`src/rtl/rx_ml_deskew.sv`:
```
// rtl/rx_ml_deskew.sv - multi-lane receive deskew buffer aligned on alignment markers
//
// Purpose:
//   Each enabled lane starts writing into its own circular buffer at its first
//   alignment marker. Once every enabled lane holds at least the threshold,
//   all lanes are popped in lockstep, so words that carried markers on the
//   wire leave the block in the same output cycle. Overflow, underflow, marker
//   misalignment, lane-enable changes and resync requests all go through a
//   single-cycle ERR state that flushes the buffers and re-acquires.
//
// Ports:
//   i_rec_clk          sole clock
//   r_r_unif_rst_n     asynchronous active-low reset
//   i_r_wr_data        per-lane write words, lane k at [k*DATA_WIDTH +: DATA_WIDTH]
//   i_r_wr_data_valid  per-lane write strobe
//   i_r_wr_data_isam   per-lane alignment-marker flag
//   i_r_lane_en        per-lane participation enable
//   i_r_half_thres     occupancy needed on every enabled lane to start reading
//   i_r_rd_en          downstream read cadence
//   i_r_resync         flush and re-acquire request
//   o_r_rd_data        deskewed words (latency 1 from the pop)
//   o_r_rd_data_isam   marker flag of each output word
//   o_r_rd_data_valid  common output valid
//   o_r_state          IDLE=0, FILL=1, RUN=2, ERR=3
//   o_r_aligned        state is RUN
//   o_r_overflow       per-lane overflow pulse
//   o_r_underflow      per-lane underflow pulse
//   o_r_am_mismatch    marker misalignment pulse
//   o_r_occ            per-lane occupancy, (ADD_WIDTH+1) bits per lane
//   o_r_flow_cnt       saturating count of error-driven ERR entries

module rx_ml_deskew #(
  parameter int LANES      = 4,
  parameter int DATA_WIDTH = 9,
  parameter int ADD_WIDTH  = 4
) (
  input  logic                           i_rec_clk,
  input  logic                           r_r_unif_rst_n,
  input  logic [LANES*DATA_WIDTH-1:0]    i_r_wr_data,
  input  logic [LANES-1:0]               i_r_wr_data_valid,
  input  logic [LANES-1:0]               i_r_wr_data_isam,
  input  logic [LANES-1:0]               i_r_lane_en,
  input  logic [ADD_WIDTH-1:0]           i_r_half_thres,
  input  logic                           i_r_rd_en,
  input  logic                           i_r_resync,
  output logic [LANES*DATA_WIDTH-1:0]    o_r_rd_data,
  output logic [LANES-1:0]               o_r_rd_data_isam,
  output logic                           o_r_rd_data_valid,
  output logic [1:0]                     o_r_state,
  output logic                           o_r_aligned,
  output logic [LANES-1:0]               o_r_overflow,
  output logic [LANES-1:0]               o_r_underflow,
  output logic                           o_r_am_mismatch,
  output logic [LANES*(ADD_WIDTH+1)-1:0] o_r_occ,
  output logic [7:0]                     o_r_flow_cnt
);

  localparam int DEPTH = 1 << ADD_WIDTH;
  localparam int PW    = ADD_WIDTH + 1;
  localparam int WW    = DATA_WIDTH + 1;

  typedef enum logic [1:0] {
    ST_IDLE = 2'd0,
    ST_FILL = 2'd1,
    ST_RUN  = 2'd2,
    ST_ERR  = 2'd3
  } state_t;

  state_t state_q, state_d;
  logic   cnt_inc;

  logic                             in_err;
  logic                             pop_req;
  logic [LANES-1:0]                 rd_lane;
  logic [LANES-1:0]                 wr_lane;
  logic [LANES-1:0]                 ovf;
  logic [LANES-1:0]                 udf;
  logic [LANES-1:0]                 ready;
  logic [LANES-1:0]                 head_isam;
  logic [LANES-1:0][DATA_WIDTH-1:0] head_data;
  logic [LANES-1:0]                 lane_en_q;
  logic                             mismatch;
  logic                             err_flow;
  logic                             en_change;

  assign in_err  = (state_q == ST_ERR);
  assign pop_req = (state_q == ST_RUN) & i_r_rd_en;

  genvar g;
  generate
    for (g = 0; g < LANES; g++) begin : g_lane
      logic [PW-1:0] wr_ptr;
      logic [PW-1:0] rd_ptr;
      logic [PW-1:0] occ;
      logic [WW-1:0] mem [DEPTH];
      logic          got_am;
      logic          wr_try;
      logic [WW-1:0] head;

      assign occ = wr_ptr - rd_ptr;

      // An underflowing lane is not popped so its pointers stay consistent;
      // the buffers are flushed on the way through ERR anyway.
      assign rd_lane[g] = pop_req & i_r_lane_en[g] & (occ != '0);
      assign udf[g]     = pop_req & i_r_lane_en[g] & (occ == '0);

      assign wr_try = i_r_lane_en[g] & i_r_wr_data_valid[g]
                    & (got_am | i_r_wr_data_isam[g]) & ~in_err;

      // Occupancy never exceeds DEPTH, so its MSB alone marks a full buffer.
      assign ovf[g]     = wr_try & occ[ADD_WIDTH] & ~rd_lane[g];
      assign wr_lane[g] = wr_try & ~ovf[g];

      assign ready[g] = ~i_r_lane_en[g] | (occ >= {1'b0, i_r_half_thres});

      assign head         = mem[rd_ptr[ADD_WIDTH-1:0]];
      assign head_isam[g] = head[DATA_WIDTH];
      assign head_data[g] = head[DATA_WIDTH-1:0];

      assign o_r_occ[g*PW +: PW] = occ;

      always_ff @(posedge i_rec_clk or negedge r_r_unif_rst_n) begin
        if (!r_r_unif_rst_n) begin
          wr_ptr <= '0;
          rd_ptr <= '0;
          got_am <= 1'b0;
        end else if (in_err) begin
          wr_ptr <= '0;
          rd_ptr <= '0;
          got_am <= 1'b0;
        end else begin
          if (!i_r_lane_en[g]) begin
            wr_ptr <= '0;
            rd_ptr <= '0;
          end else begin
            if (wr_lane[g]) wr_ptr <= wr_ptr + PW'(1);
            if (rd_lane[g]) rd_ptr <= rd_ptr + PW'(1);
          end
          // Only a participating lane may arm itself; otherwise a later
          // enable from IDLE would start writing mid-stream.
          if (i_r_lane_en[g] & i_r_wr_data_valid[g] & i_r_wr_data_isam[g])
            got_am <= 1'b1;
        end
      end

      always_ff @(posedge i_rec_clk) begin
        if (wr_lane[g])
          mem[wr_ptr[ADD_WIDTH-1:0]] <= {i_r_wr_data_isam[g],
                                         i_r_wr_data[g*DATA_WIDTH +: DATA_WIDTH]};
      end
    end
  endgenerate

  // Misalignment: among the lanes actually popped, some carry a marker and
  // some do not.
  assign mismatch  = (|(rd_lane & head_isam)) & (|(rd_lane & ~head_isam));
  assign err_flow  = (|ovf) | (|udf) | mismatch;
  assign en_change = ((state_q == ST_FILL) | (state_q == ST_RUN))
                   & (i_r_lane_en != lane_en_q);

  always_ff @(posedge i_rec_clk or negedge r_r_unif_rst_n) begin
    if (!r_r_unif_rst_n) state_q <= ST_IDLE;
    else                 state_q <= state_d;
  end

  always_comb begin
    state_d = state_q;
    cnt_inc = 1'b0;
    case (state_q)
      ST_IDLE: if (|i_r_lane_en) state_d = ST_FILL;
      ST_FILL: if (&ready)       state_d = ST_RUN;
      ST_RUN:                    state_d = ST_RUN;
      default:                   state_d = ST_IDLE;
    endcase
    // Resync wins over any simultaneous error and is never counted.
    if (i_r_resync) begin
      state_d = ST_ERR;
    end else if (err_flow | en_change) begin
      state_d = ST_ERR;
      cnt_inc = err_flow;
    end
  end

  always_ff @(posedge i_rec_clk or negedge r_r_unif_rst_n) begin
    if (!r_r_unif_rst_n) begin
      o_r_rd_data       <= '0;
      o_r_rd_data_isam  <= '0;
      o_r_rd_data_valid <= 1'b0;
      o_r_overflow      <= '0;
      o_r_underflow     <= '0;
      o_r_am_mismatch   <= 1'b0;
      o_r_flow_cnt      <= '0;
      lane_en_q         <= '0;
    end else begin
      o_r_rd_data_valid <= pop_req & ~(|udf);
      if (pop_req) begin
        for (int k = 0; k < LANES; k++) begin
          o_r_rd_data[k*DATA_WIDTH +: DATA_WIDTH] <= rd_lane[k] ? head_data[k] : '0;
          o_r_rd_data_isam[k]                     <= rd_lane[k] & head_isam[k];
        end
      end
      o_r_overflow    <= ovf;
      o_r_underflow   <= udf;
      o_r_am_mismatch <= mismatch;
      lane_en_q       <= i_r_lane_en;
      if (cnt_inc && (o_r_flow_cnt != 8'hFF))
        o_r_flow_cnt <= o_r_flow_cnt + 8'd1;
    end
  end

  assign o_r_state   = state_q;
  assign o_r_aligned = (state_q == ST_RUN);

endmodule

```
`config.mk`:
```
export PLATFORM = asap7
export DESIGN_NAME = rx_ml_deskew
export DESIGN_NICKNAME = d
export VERILOG_FILES = /design/src/rtl/rx_ml_deskew.sv
export SDC_FILE = /design/constraint.sdc
export NUM_CORES = 1
export LEC_CHECK = 0
export ABC_AREA = 1
export ABC_CLOCK_PERIOD_IN_PS = 1354
export BUFFER_PORTS_ARGS = -buffer_cell BUFx2_ASAP7_75t_R
export CAP_MARGIN = 20
export CORE_ASPECT_RATIO = 1.1
export CORE_MARGIN = 1
export CORE_UTILIZATION = 50
export CORNER = TC
export CTS_BUF_LIST = BUFx16f_ASAP7_75t_R
export DETAILED_ROUTE_END_ITERATION = 8
export PLACE_DENSITY_LB_ADDON = 0.3
export REMOVE_ABC_BUFFERS = 1
export SLEW_MARGIN = 10
export SYNTH_ARGS = -nofsm -noshare
export SYNTH_HDL_FRONTEND = slang
export SYNTH_SLANG_ARGS = --single-unit
```
`constraint.sdc`:
```
# times in ps, capacitances in fF
create_clock -name i_rec_clk -period 1354 [get_ports i_rec_clk]
set_input_delay 67.7 -clock i_rec_clk [delete_from_list [all_inputs] [get_ports i_rec_clk]]
set_output_delay 67.7 -clock i_rec_clk [all_outputs]
set_load 5 [all_outputs]
```
# After elaboration in Yosys (flattened, before gate mapping)
# Memories as Yosys holds them, arrays and structs flattened.
# Cells that the tools add are included.
dict set report classes {
  n_reduce_logical 21
  bitwise_logic 77
  mux 51
  n_eq_ne 15
  add_sub_neg 13
  magnitude_cmp 4
}
# operator count
set op_table {}
lappend op_table {{$mux 5} 24}
lappend op_table {{$and 1x1->1} 48}
lappend op_table {{$add 5x1->5 const B} 8}
lappend op_table {{$mux 9} 4}
lappend op_table {{$ne 3x1->1 const B} 8}
lappend op_table {{$ge 5x4->1} 4}
lappend op_table {{$logic_not 5->1} 4}
lappend op_table {{$reduce_bool 5->1} 4}
lappend op_table {{$reduce_or 4->1} 5}
lappend op_table {{$sub 5x5->5} 4}
lappend op_table {{$mux 1} 18}
lappend op_table {{$not 1->1} 14}
lappend op_table {{$or 1x1->1} 12}
lappend op_table {{$add 8x1->8 const B} 1}
lappend op_table {{$and 4x4->4} 2}
lappend op_table {{$mux 2} 4}
lappend op_table {{$ne 8x8->1 const B} 1}
lappend op_table {{$reduce_bool 2->1} 4}
lappend op_table {{$pmux 2 s3} 1}
lappend op_table {{$eq 2x2->1 const B} 2}
lappend op_table {{$ne 4x2->1 const B} 1}
lappend op_table {{$ne 4x4->1} 1}
lappend op_table {{$ne 4x4->1 const B} 1}
lappend op_table {{$not 4->4} 1}
lappend op_table {{other kinds (5)} 5}
dict set report totals {
  mem_bits_rw 640
  output_inout_bits 81
  ff_bits 108
  memories 4
  inputBits 56
}
# name depth width rd rd_ports_with_merged_regs wr line_no
set memory_table {}
lappend memory_table {{g_lane[0].mem} 16 10 1 0 1 95} ;# logic [WW-1:0] mem [DEPTH];
lappend memory_table {{g_lane[1].mem} 16 10 1 0 1 95}
lappend memory_table {{g_lane[2].mem} 16 10 1 0 1 95}
lappend memory_table {{g_lane[3].mem} 16 10 1 0 1 95}

# Longest topological paths before layout
# Gate-level depths: netlist of run 1.
dict set report depth {
  depth_word 13
  depth_mapped 20
  mapped_depth_nobuf 16
}

# Worst setup path after synthesis of run 1
# Ideal clock, no wire load.
dict set report synth_path {
  path_kind {reg2reg}
  start {register g_lane[0].rd_ptr[1]}
  end {register state_q[1] (netlist: o_r_state[1])}
  arrival_ps 589.9
  stages_incl_launch_ff 17
  n_path_buf 4
  slack_ps 741.2
  setup_ps 22.9
  cell_sequence {DFFASRHQNx1 > BUFx2 > INVx1 > BUFx2 > BUFx2 > FAx1 > FAx1 > NAND2x1 > NOR2x2 > AOI21x1 > NAND2x1 > NAND2x1 > NOR2x1 > OAI21x1 > BUFx6f > NOR2x1 > AOI21x1}
}
dict set report synth_via {
  elab_chain_len 11
  elab_cells_between_ends 28
  cone_classes {add/sub (1); order compare (1); eq/ne (2); mux (2); bitwise (13); reduce/logical (8); memory (1)}
}
# item line_no
set synth_rtl {}
lappend synth_rtl {{start, declared} 93} ;# logic [PW-1:0] rd_ptr;
lappend synth_rtl {{start signal, assigned} 137} ;# if (rd_lane[g]) rd_ptr <= rd_ptr + PW'(1);
lappend synth_rtl {{$sub 5x5->5} 100} ;# assign occ = wr_ptr - rd_ptr;
lappend synth_rtl {{$reduce_bool 5->1} 104} ;# assign rd_lane[g] = pop_req & i_r_lane_en[g] & (occ != '0);
lappend synth_rtl {{$and 1x1->1} 104}
lappend synth_rtl {{$not 1->1} 111} ;# assign ovf[g] = wr_try & occ[ADD_WIDTH] & ~rd_lane[g];
lappend synth_rtl {{$and 1x1->1} 111}
lappend synth_rtl {{$reduce_or 4->1} 157} ;# assign err_flow = (|ovf) | (|udf) | mismatch;
lappend synth_rtl {{$or 1x1->1 (2 in series)} 157}
lappend synth_rtl {{$or 1x1->1} 178} ;# end else if (err_flow | en_change) begin
lappend synth_rtl {{$ne 4x4->1 (no line), or another cell as far along} n/a}
lappend synth_rtl {{$reduce_and 2->1 (no line) or $mux 2 (tied branches)} n/a}
lappend synth_rtl {{end signal, assigned} 163} ;# else state_q <= state_d;
lappend synth_rtl {{end, declared} 69} ;# state_t state_q, state_d;
# Parallel ways exist; a longest one is shown, timed or not.
# A chain may end at the register's enable or synchronous reset.

# Final worst setup path of run 1
dict set report layout_path {
  start {register g_lane[2].rd_ptr[1]}
  end {memory g_lane[2].mem[2][9] (netlist name)}
}
dict set report layout_via {
  elab_chain_len 9
  elab_cells_between_ends 10
  cone_classes {add/sub (1); mux (2); bitwise (6); reduce/logical (1)}
}
# item line_no
set layout_rtl {}
lappend layout_rtl {{start, declared} 93}
lappend layout_rtl {{start signal, assigned} 137}
lappend layout_rtl {{$sub 5x5->5 *} 100}
lappend layout_rtl {{$reduce_bool 5->1} 104}
lappend layout_rtl {{$and 1x1->1} 104}
lappend layout_rtl {{$not 1->1} 111}
lappend layout_rtl {{$and 1x1->1 *} 111}
lappend layout_rtl {{$not 1->1 *} 112} ;# assign wr_lane[g] = wr_try & ~ovf[g];
lappend layout_rtl {{$and 1x1->1 *} 112}
lappend layout_rtl {{$mux 1 *} 147} ;# if (wr_lane[g])
lappend layout_rtl {{$mux 1 (implied by the code) *} 148} ;# mem[wr_ptr[ADD_WIDTH-1:0]] <= {i_r_wr_data_isam[g],
lappend layout_rtl {{end, declared} 95}
# Mark *: on every way between the ends. The rest lies on a longest branch, timed or not.

==> results of run 1 <==
## per-stage QoR
| step | area (um^2) | setup slack, ps | power, mW | std cells |
|---|---|---|---|---|
| finish | 561.5 | 556.9 | 1.406 | 4469 |
| global placement | 544.2 | 598.4 | 0.9456 | 4384 |
| global route | 561.5 | 550.0 | 1.438 | 4469 |
| detailed placement | 544.2 | 587.6 | 0.9476 | 4384 |
| CTS | 561.5 | 586.5 | 1.410 | 4469 |
| floorplan | 522.4 | 508.8 | 0.8960 | 3901 |
## registers in the layout, indices dropped and copies added (netlist names)
name	count
g_lane.got_am	4
o_r_rd_data_isam	4
lane_en_q	4
g_lane.rd_ptr	20
o_r_state	2
g_lane.wr_ptr	20
o_r_overflow	4
o_r_underflow	4
o_r_rd_data	36
o_r_flow_cnt	8
o_r_am_mismatch	1
o_r_rd_data_valid	1
g_lane.mem	640
## power breakdown
part	internal (mW)	switching [mW]	leakage [nW]
combinational	0.0922	0.126	356
sequential	0.681	0.0279	152
clock	0.241	0.238	25.4
total	1.01	0.392	533
## cell usage after synthesis
cell	instances	area share, %
AND2x2	19	0.30
AND2x4	1	0.027
AND3x1	93	1.5
AND3x4	2	0.075
AND4x1	1	0.019
AO21x1	562	9.0
AO221x1	37	0.99
AO22x1	7	0.17
AO31x2	1	0.043
AO32x1	25	0.53
AOI211x1	4	0.13
AOI21x1	123	2.6
AOI221x1	45	1.7
AOI22x1	5	0.13
BUFx2	297	4.0
BUFx3	50	0.80
BUFx4f	5	0.11
BUFx6f	7	0.19
DFFASRHQNx1	108	7.5
DFFHQNx1	640	34
FAx1	8	0.30
INVx1	317	2.5
INVx2	11	0.12
INVx3	4	0.053
INVx4	2	0.032
NAND2x1	618	9.9
NAND2x2	4	0.11
NAND3x1	13	0.38
NOR2x1	281	4.5
NOR2x2	12	0.32
NOR3x1	3	0.088
OA211x2	30	0.64
OA21x2	63	1.2
OA22x2	17	0.45
OAI21x1	442	9.5
OAI22x1	53	1.4
OR2x2	2	0.032
OR3x1	198	3.2
TIEHIx1	1	0.0080
XNOR2x2	10	0.29
XOR2x2	32	0.94
## layout make-up
class                   instances  area, um^2
fillers                      5617       516.1
tie cells                     108       4.724
well taps                     318       9.273
flip-flops and latches        748       227.6
repair buffers                173       13.05
clock inverters                31       1.983
multi-input cells            2711       275.1
inverters                     334       15.06
clock buffers                  46       14.76
## timing repair
item                                   4_1_cts  5_1_grt
resized for setup                            0        0
endpoints found under the hold margin        8        0
hold buffers                                 8        0
## cell usage in the layout, fill, tap and decap left out, drive strengths merged
cell type and n:
XOR2 32, OA211 30, OR3 198, BUF 219
AO221 37, AND3 95, INV 365, OA22 17
AOI221 45, AND2 20, AND4 1, AOI211 4
DFFHQN 640, OAI21 442, AO32 25, TIEHI 108
OR2 2, DFFASRHQN 108, NOR2 293, AO22 7
XNOR2 10, AOI21 123, AOI22 5, NAND3 13
AO21 562, OA21 63, AO31 1, NOR3 3
NAND2 622, FA 8, OAI22 53
## critical path: cells and delay by family, from the launching register on
kind / cells / cell delay, ps
AO/OA/AOI/OAI: 3 / 87
adder cells (fa/ha/maj): 1 / 90
AND/OR/NAND/NOR: 7 / 118
buffers and inverters: 5 / 341
flip-flops: 1 / 102
## worst max path at each step
stage                        start              endpoint  slack, ps
3_3_place_gp   g_lane[2].rd_ptr[1]   g_lane[2].mem[2][1]        598
5_1_grt        g_lane[2].rd_ptr[1]  g_lane[2].mem[14][7]        550
6_report       g_lane[2].rd_ptr[1]   g_lane[2].mem[2][9]        557
3_5_place_dp   g_lane[2].rd_ptr[1]  g_lane[2].mem[10][2]        588
4_1_cts        g_lane[2].rd_ptr[1]  g_lane[2].mem[10][7]        587
2_1_floorplan  g_lane[2].rd_ptr[1]  g_lane[2].mem[10][0]        509
## layer usage
layer	wire (um)	GRT usage (%)
M4	1107	2.233
M2	4604	27.68
M6	3	0
M5	255	1.794
M7	0	0
M3	6007	24.21
## cell families (layout without fill, tap and decap cells)
logic type      count (synthesis)  after routing  synth area share (%)
compound gates               1414           1414                 28.47
simple gates                 1247           1247                 20.44
flops                         748            748                 41.73
buf+inv                       693            584                 7.812
xor+xnor                       42             42                 1.235
fa+ha+maj                       8              8                0.2994
other cells                     1            108              0.008021
==> key figures, run 1 <==
Place
  – Buffers on Ports: 136
  – DP Wirelength: 7574 um
  – RD Place Congestion: 0.5656

Timing
  – Final Skew: 9.476 ps
  – Total negative slack: 0 ps
  – Final setup fails: 0
  – Fin crit share: 58.87%
  – Final Slew Violations: 0
  – Worst-margin pin slew: 266.7 ps
  – Unrepaired setup endpoints after global routing: false
  – Final hold vios: 0
  – Post-layout min period: 797.1 ps
  – Fmax: 1255 MHz
  – Min Hold Slack: 6.815 ps
  – Max-slew headroom: 16.65%

Synth
  – Post-synthesis sequential area ratio: 41.73%
  – Ys Warns: 1
  – Cell variety after synth: 41
  – Cell Area, Synth: 545.4 um^2
  – Post-Synthesis Cells: 4153
  – #FFs+latches synth: 748
  – Syn avg cell area: 0.1313 um^2

Floorplan
  – Die area: 0.001227 mm^2
  – Core area: 0.001078 mm^2
  – Die Ht: 36.64 um
  – Die X: 33.49 um
  – Initial Util: 50.60%
  – Ports: 137
  – Row Count: 127

Global routing
  – Pin count of the biggest net entering global routing: 62
  – Vias in the first global route: 32110
  – Global-route wire length before repair: 18070 um
  – GR Util All Layers: 11.53%
  – Total global routing overflow: 0

Setup path
  – Flop-to-flop setup slack: 557 ps
  – Cell chain of the critical path: INVx2 > FAx1 > AOI21x1 > INVx1 > AOI21x1 > NOR2x1 > NOR2x2 > NAND2x2 > NAND2x2 > NOR2x1 > NAND2x1 > BUFx3 > INVx1 > BUFx3 > AO21x1 > NAND2x1
  – Setup crit end kind: register
  – Slowest CP cell: INVx2
  – CP Class: reg -> reg
  – Reg2Reg Capture Point: g_lane[2].mem[2][9]
  – CP max stage delay: 112 ps
  – Reg2reg path depth: 16
  – Worst R2R Start: g_lane[2].rd_ptr[1]
  – Data arrival time of the worst path: 865 ps
  – CP max FO: 44
  – Launching element type of the critical path: register
  – Worst path required time: 1422 ps

CTS
  – Skew-Pair Late Insertion Delay: 84 ps
  – Post-CTS Setup Repair Bufs: 0
  – CTS Buf Count: 42
  – CTS HTree Levels: 2
  – CTS Root Cell: BUFx16f
  – TritonCTS clock tree: built
  – Maximum root-to-sink buffer count: 3
  – Worst-path clk slew: 19 ps
  – Clock sinks: 748

Cells and area
  – Fraction of layout cells with a size suffix above 1: 11.03%
  – # diodes: 0
  – Syn-to-layout area delta: 2.970%
  – Final #Nets: 4182
  – Final core utilization: 52.11%

Detailed routing
  – 1st-iter DRT viols: 778
  – Drt total wl: 11980 um
  – Vias per cell: 8.025
  – DRC: 0
  – Via count: 35870
  – WL/cell: 2.680 um
  – Antenna Nets Post-Route: 0
  – First drt pass iteration count: 5

Power and ir drop
  – Worst VDD drop: 1.792 mV
  – Leakage: 533.1 nW
  – PD cells: 2504 mW/mm^2

Flow run
  – Number of max-cap violations: 0

Worst hold path
  – Min-Delay Path Class: in -> async

Status
  – Status: finished clean
Power figures use the tool's default switching activity.
==> run 2: changes to the inputs <==
--- a/config.mk
+++ b/config.mk
@@ -5,8 +5,8 @@
 export SDC_FILE = /design/constraint.sdc
 export NUM_CORES = 1
 export LEC_CHECK = 0
-export ABC_AREA = 1
-export ABC_CLOCK_PERIOD_IN_PS = 1354
+export ABC_AREA = 0
+export ABC_CLOCK_PERIOD_IN_PS = 760
 export BUFFER_PORTS_ARGS = -buffer_cell BUFx2_ASAP7_75t_R
 export CAP_MARGIN = 20
 export CORE_ASPECT_RATIO = 1.1
==> constraint.sdc (replaced) <==
# times in ps, capacitances in fF
create_clock -name i_rec_clk -period 760 [get_ports i_rec_clk]
set_input_delay 38 -clock i_rec_clk [delete_from_list [all_inputs] [get_ports i_rec_clk]]
set_output_delay 38 -clock i_rec_clk [all_outputs]
set_load 5 [all_outputs]
==> key figures, run 2 <==
Cells and area
  – # diodes: 0
  – Layout Cells excl Fill: 4571
  – Final #Nets: 4286
  – Final core utilization: 52.84%
  – Commonest cells after routing, fill and taps aside: 807 x NAND2x1, 640 x DFFHQNx1, 614 x OA21x2, 424 x INVx1, 324 x AO21x1
  – Max reg flops: 640
  – Fraction of layout cells with a size suffix above 1: 32.86%
  – Syn-to-layout area delta: 4.601%
  – Commonest non-fill, non-tap cell in the layout: NAND2x1

Setup path
  – Setup crit end kind: register
  – Worst Setup EP: g_lane[2].mem[1][2]
  – Reg2Reg Capture Point: g_lane[2].mem[1][2]
  – Flop-to-flop setup slack: 144 ps
  – Worst path required time: 829 ps
  – Data arrival time of the worst path: 685 ps
  – Launching element type of the critical path: register
  – Reg2reg path depth: 8
  – CP max FO: 23
  – CP Class: reg -> reg
  – Worst R2R Start: g_lane[2].rd_ptr[1]
  – Worst Setup SP: g_lane[2].rd_ptr[1]

Global routing
  – GR Util All Layers: 11.15%
  – Vias in the first global route: 31160
  – Pin count of the biggest net entering global routing: 155
  – Total global routing overflow: 0
  – Global-route wire length before repair: 17290 um

Floorplan
  – Initial Util: 50.52%
  – Core area: 0.001058 mm^2
  – Ports: 137
  – Die X: 33.18 um
  – Die area: 0.001204 mm^2
  – Die Ht: 36.29 um
  – Row Count: 126

Timing
  – Fin worst setup slack: 144.3 ps
  – Final setup fails: 0
  – Unrepaired setup endpoints after global routing: false
  – Final Skew: 10.20 ps
  – Fmax: 1624 MHz
  – Total negative slack: 0 ps
  – Final hold vios: 0
  – Post-layout min period: 615.7 ps
  – Worst-margin pin slew: 379.4 ps
  – Final Slew Violations: 73
  – Max-slew headroom: -18.56%
  – Fin crit share: 81.01%

Power and ir drop
  – Clock power frac: 34.9%
  – Final Total Pwr: 2.515 mW
  – Gate power share: 15.5%
  – Sw frac: 25.96%
  – Sequential power share: 49.6%
  – Worst VDD drop: 2.297 mV
  – Leakage: 575.3 nW
  – PD cells: 4498 mW/mm^2
  – Internal power: 1.862 mW
  – Switch Pwr: 0.6529 mW

CTS
  – CTS Buf Count: 42
  – TritonCTS clock tree: built
  – Skew-Pair Late Insertion Delay: 85 ps
  – CTS Root Cell: BUFx16f
  – Clock sinks: 748
  – Worst-path clk slew: 18 ps
  – Maximum root-to-sink buffer count: 3
  – CTS HTree Levels: 2
  – Post-CTS Setup Repair Bufs: 0

Synth
  – Cell Area, Synth: 534.5 um^2
  – Syn avg cell area: 0.1275 um^2
  – #FFs+latches synth: 748
  – Ys async rst share: 14.44%
  – Most numerous cell in the Yosys netlist: NAND2x1
  – Post-synthesis sequential area ratio: 42.57%
  – Top FF cell, synth: DFFHQNx1
  – Cell variety after synth: 43
  – Post-Synthesis Cells: 4192
  – Yosys top cell by area: DFFHQNx1
  – Most area-consuming cells after synthesis: DFFHQNx1 35%, NAND2x1 13%, OA21x2 12%
  – Most frequent cells after synthesis: 807 x NAND2x1, 640 x DFFHQNx1, 614 x OA21x2
  – Share of the synthesized area in the top cell type: 34.91%
  – Ys Warns: 1

Worst hold path
  – Min-Delay Path Class: in -> reg

Detailed routing
  – Drt total wl: 11490 um
  – Via count: 36190
  – First drt pass iteration count: 4
  – Vias per cell: 7.918
  – WL/cell: 2.513 um
  – Antenna Nets Post-Route: 0
  – 1st-iter DRT viols: 788
  – DRC: 0

Place
  – Setup WS pre-CTS: 154.9 ps
  – Buffers on Ports: 136
  – DP Wirelength: 7244 um
  – Cells after DPL: 4435
  – RD Place Congestion: 0.5714

Status
  – Status: finished, violations left
  – Failing checks: slew limit

Flow run
  – Number of max-cap violations: 0
==> run 2: changes by cell type in the layout (fill, tap and decap cells not counted), moves of 53 or more <==
| cell | previous run | this run |
|---|---|---|
| OAI22x1 | 53 | 0 |
| NOR2x1 | 281 | 52 |
| AO21x1 | 562 | 324 |
| OAI21x1 | 442 | 31 |
| OA211x2 | 30 | 319 |
| OR3x1 | 198 | 126 |
| INVx1 | 319 | 424 |
| OA21x2 | 63 | 614 |
| NAND2x1 | 618 | 807 |
| AOI21x1 | 123 | 11 |
| AND2x2 | 19 | 79 |
==> run 2: cell families after synthesis <==
kind of cell | after synthesis | share of synthesized area (%)
other | 1 | 0.008183
AND/OR/NAND/NOR | 1281 | 21.34
flip-flops | 748 | 42.57
XOR/XNOR | 47 | 1.410
adder cells (fa/ha/maj) | 14 | 0.4528
AO/OA/AOI/OAI | 1334 | 26.00
buffers and inverters | 767 | 8.218
==> run 2: area by class of cell <==
class / instances / area (um^2)
multi-input combinational: 2676 / 263.0
clock inverter: 28 / 1.779
fill: 5575 / 499.0
tie: 108 / 4.724
tap: 316 / 9.215
inverter: 422 / 18.55
timing repair buffer: 224 / 18.59
sequential: 748 / 227.6
clock buffer: 49 / 15.72
==> run 2: worst min path at each step <==
stage	startpoint	endpoint	slack [ps]	depth (start not counted)
after floorplan	r_r_unif_rst_n	g_lane[0].got_am	17	0
after global placement	i_r_lane_en[3]	lane_en_q[3]	54	1
after detailed placement	i_r_lane_en[0]	lane_en_q[0]	54	1
after CTS	i_r_wr_data[15]	g_lane[1].mem[1][6]	0.008	2
after global routing	i_r_wr_data[16]	g_lane[1].mem[3][7]	4	2
final	i_r_wr_data[15]	g_lane[1].mem[1][6]	8	2
==> run 2: critical path, cell delays in order, from the launching register on <==
cell,delay (ps)
DFFASRHQNx1,66
INVx1,87
FAx1,81
MAJx2,48
AO21x1,28
AO21x1,31
AND4x1,82
NAND2x1,120
OA21x2,46
==> run 2: per-layer routing <==
layer | wire length [um] | vias to the layer above | global-route usage, %
M1 | - | 13880 | -
M2 | 4624 | 20290 | 27.70
M3 | 5515 | 1860 | 22.48
M4 | 1094 | 166 | 2.274
M5 | 249 | 2 | 1.812
M6 | 0 | 2 | 0
M7 | 4 | - | 0
==> run 2: timing repair <==
action,in CTS,in global routing
endpoints found under the hold margin,451,8
hold buffers,53,2
gates resized for setup,0,0
==> run 2: power by group through the flow <==
stage	clock [mW]	sequential (mW)	combinational (mW)
3_3_place_gp	0	1.28	0.381
5_1_grt	0.916	1.25	0.409
2_1_floorplan	0	1.28	0.301
3_5_place_dp	0	1.28	0.382
6_report	0.879	1.25	0.389
4_1_cts	0.885	1.25	0.389
==> run 2: stage by stage <==
step	instance area [um^2]	hold WS, ps
after global routing	559.1	3.810
after detailed placement	536.0	54.12
after floorplan	513.8	16.84
after global placement	536.0	53.81
after CTS	557.4	0.007577
final	559.1	7.703
==> run 3: changes to the inputs <==
--- a/config.mk
+++ b/config.mk
@@ -5,8 +5,8 @@
 export SDC_FILE = /design/constraint.sdc
 export NUM_CORES = 1
 export LEC_CHECK = 0
-export ABC_AREA = 0
-export ABC_CLOCK_PERIOD_IN_PS = 760
+export ABC_AREA = 1
+export ABC_CLOCK_PERIOD_IN_PS = 630
 export BUFFER_PORTS_ARGS = -buffer_cell BUFx2_ASAP7_75t_R
 export CAP_MARGIN = 20
 export CORE_ASPECT_RATIO = 1.1
==> constraint.sdc (replaced) <==
# times in ps, capacitances in fF
create_clock -name i_rec_clk -period 630 [get_ports i_rec_clk]
set_input_delay 31.5 -clock i_rec_clk [delete_from_list [all_inputs] [get_ports i_rec_clk]]
set_output_delay 31.5 -clock i_rec_clk [all_outputs]
set_load 5 [all_outputs]
==> key figures, run 3 (same netlist as run 1, synthesis figures left out) <==
Timing
  – Final setup fails: 0
  – Final Skew: 12.40 ps
  – Final Slew Violations: 0
  – Final hold vios: 0
  – Fin crit share: 95.87%
  – Post-layout min period: 604.0 ps
  – Total negative slack: 0 ps
  – Worst-margin pin slew: 244.1 ps
  – Unrepaired setup endpoints after global routing: false
  – Fmax: 1656 MHz
  – Min Hold Slack: 2.454 ps
  – Max-slew headroom: 23.72%

Place
  – DP Wirelength: 7913 um
  – Buffers on Ports: 136
  – RD Place Congestion: 0.5746

Status
  – Status: finished clean

CTS
  – Maximum root-to-sink buffer count: 3
  – CTS HTree Levels: 2
  – Clock sinks: 748
  – CTS Buf Count: 42
  – TritonCTS clock tree: built
  – Worst-path clk slew: 19 ps
  – CTS Root Cell: BUFx16f
  – Skew-Pair Late Insertion Delay: 87 ps
  – Post-CTS Setup Repair Bufs: 0

Cells and area
  – Final #Nets: 4320
  – Fraction of layout cells with a size suffix above 1: 13.76%
  – # diodes: 0
  – Commonest non-fill, non-tap cell in the layout: DFFHQNx1
  – Commonest cells after routing, fill and taps aside: 640 x DFFHQNx1, 618 x NAND2x1, 562 x AO21x1, 442 x OAI21x1, 324 x INVx1
  – Syn-to-layout area delta: 5.045%
  – Max reg flops: 640
  – # fillers: 5655

Setup path
  – Worst path required time: 694 ps
  – Worst R2R Start: g_lane[3].wr_ptr[0]
  – Setup crit end kind: register
  – Data arrival time of the worst path: 668 ps
  – CP max FO: 12
  – Worst Setup SP: g_lane[3].wr_ptr[0]
  – Launching element type of the critical path: register
  – CP Class: reg -> reg

Floorplan
  – Row Count: 127
  – Die Ht: 36.64 um
  – Initial Util: 50.60%
  – Die X: 33.49 um
  – Core area: 0.001078 mm^2
  – Ports: 137
  – Die area: 0.001227 mm^2

Detailed routing
  – Via count: 36690
  – Drt total wl: 12200 um
  – Vias per cell: 7.966
  – WL M4: 1298 um
  – 1st-iter DRT viols: 719
  – DRT M2 WL: 4585 um
  – WL M3: 6086 um
  – Antenna Nets Post-Route: 0
  – WL/cell: 2.648 um
  – First drt pass iteration count: 4
  – DRC: 0

Global routing
  – Pin count of the biggest net entering global routing: 78
  – GR Util All Layers: 11.73%
  – Vias in the first global route: 32330
  – Total global routing overflow: 0
  – Global-route wire length before repair: 18350 um

Power and ir drop
  – Worst VDD drop: 3.295 mV
  – Leakage: 554.7 nW
  – PD cells: 5257 mW/mm^2
  – Gate power share: 15.9%
  – Sw frac: 27.86%
  – Clock power frac: 33.5%
  – Internal power: 2.172 mW
  – Sequential power share: 50.6%
  – Switch Pwr: 0.8389 mW

Worst hold path
  – Min-Delay Path Class: in -> async

Flow run
  – Number of max-cap violations: 0
run 3: cell count changes in the layout (fill, tap and decap cells not counted), moves of 82 or more:
cell     before  now
OA21x2      614   63
OAI21x1      31  442
OA211x2     319   30
AO21x1      324  562
NOR2x1       52  281
NAND2x1     807  618
AOI21x1      11  123
INVx1       424  324
BUFx3        22  104
run 3: timing repair:
| item | CTS | global route |
|---|---|---|
| hold buffers | 63 | 0 |
| gates resized for setup | 0 | 0 |
| endpoints found under the hold margin | 388 | 0 |
run 3: final timing paths:
check | end | slack (ps) | cells after the start
setup reg to reg | o_r_state[1] | 26 | 13
hold reg to reg | g_lane[1].mem[10][4] | 51 | 1
setup / recovery | o_r_state[1] | 26 | 13
max in group asynchronous | o_r_rd_data[35] | 565 | 3
min in group i_rec_clk | o_r_flow_cnt[7] | 10 | 4
hold / removal | o_r_rd_data[22] | 2 | 3
run 3: layout make-up:
class / instances / area, um^2 / share of cell area, %
Sequential cell: 748 / 227.6 / 39.72
Clock buffer: 45 / 14.43 / 2.520
Multi-Input combinational cell: 2711 / 275.1 / 48.03
Inverter: 334 / 15.06 / 2.629
Tap cell: 318 / 9.273 / 1.619
Clock inverter: 31 / 1.823 / 0.3181
Tie cell: 108 / 4.724 / 0.8246
Timing Repair Buffer: 311 / 24.84 / 4.337
run 3: worst max-delay path, stage by stage, from the launching register on:
cell and delay, ps:
DFFASRHQNx1 61, INVx1 34, NOR2x1 23, FAx1 61
FAx1 98, NAND2x1 31, NOR2x1 27, AOI21x1 60
NAND2x1 21, NAND2x1 21, NOR2x1 18, OAI21x1 72
NOR2x1 33, AOI21x1 19
run 3: layer usage:
layer	vias to the layer above	share of wire, %	GRT usage, %
M1	13930	-	-
M2	20600	38	28.49
M3	1993	50	24.43
M4	169	11	2.411
M5	0	1.9	1.636
M6	0	0	0
M7	-	0	0
run 3: power by group through the flow:
stage / combinational [mW] / sequential (mW) / clock [mW]
2_1_floorplan: 0.364 / 1.56 / 0
3_3_place_gp: 0.470 / 1.57 / 0
3_5_place_dp: 0.472 / 1.57 / 0
4_1_cts: 0.480 / 1.53 / 1.02
5_1_grt: 0.501 / 1.52 / 1.05
6_report: 0.479 / 1.52 / 1.01
run 3: through the flow:
stage	power, mW	setup slack, ps	cells	utilization [%]	instance area (um^2)
after floorplan	1.925	-215.2	3901	-	522.4
after global placement	2.037	41.46	4467	51.22	552.0
after detailed placement	2.040	29.28	4467	51.22	552.0
after CTS	3.023	29.39	4606	53.16	572.9
after global routing	3.081	6.451	4606	53.16	572.9
final	3.011	26.01	4606	53.16	572.9
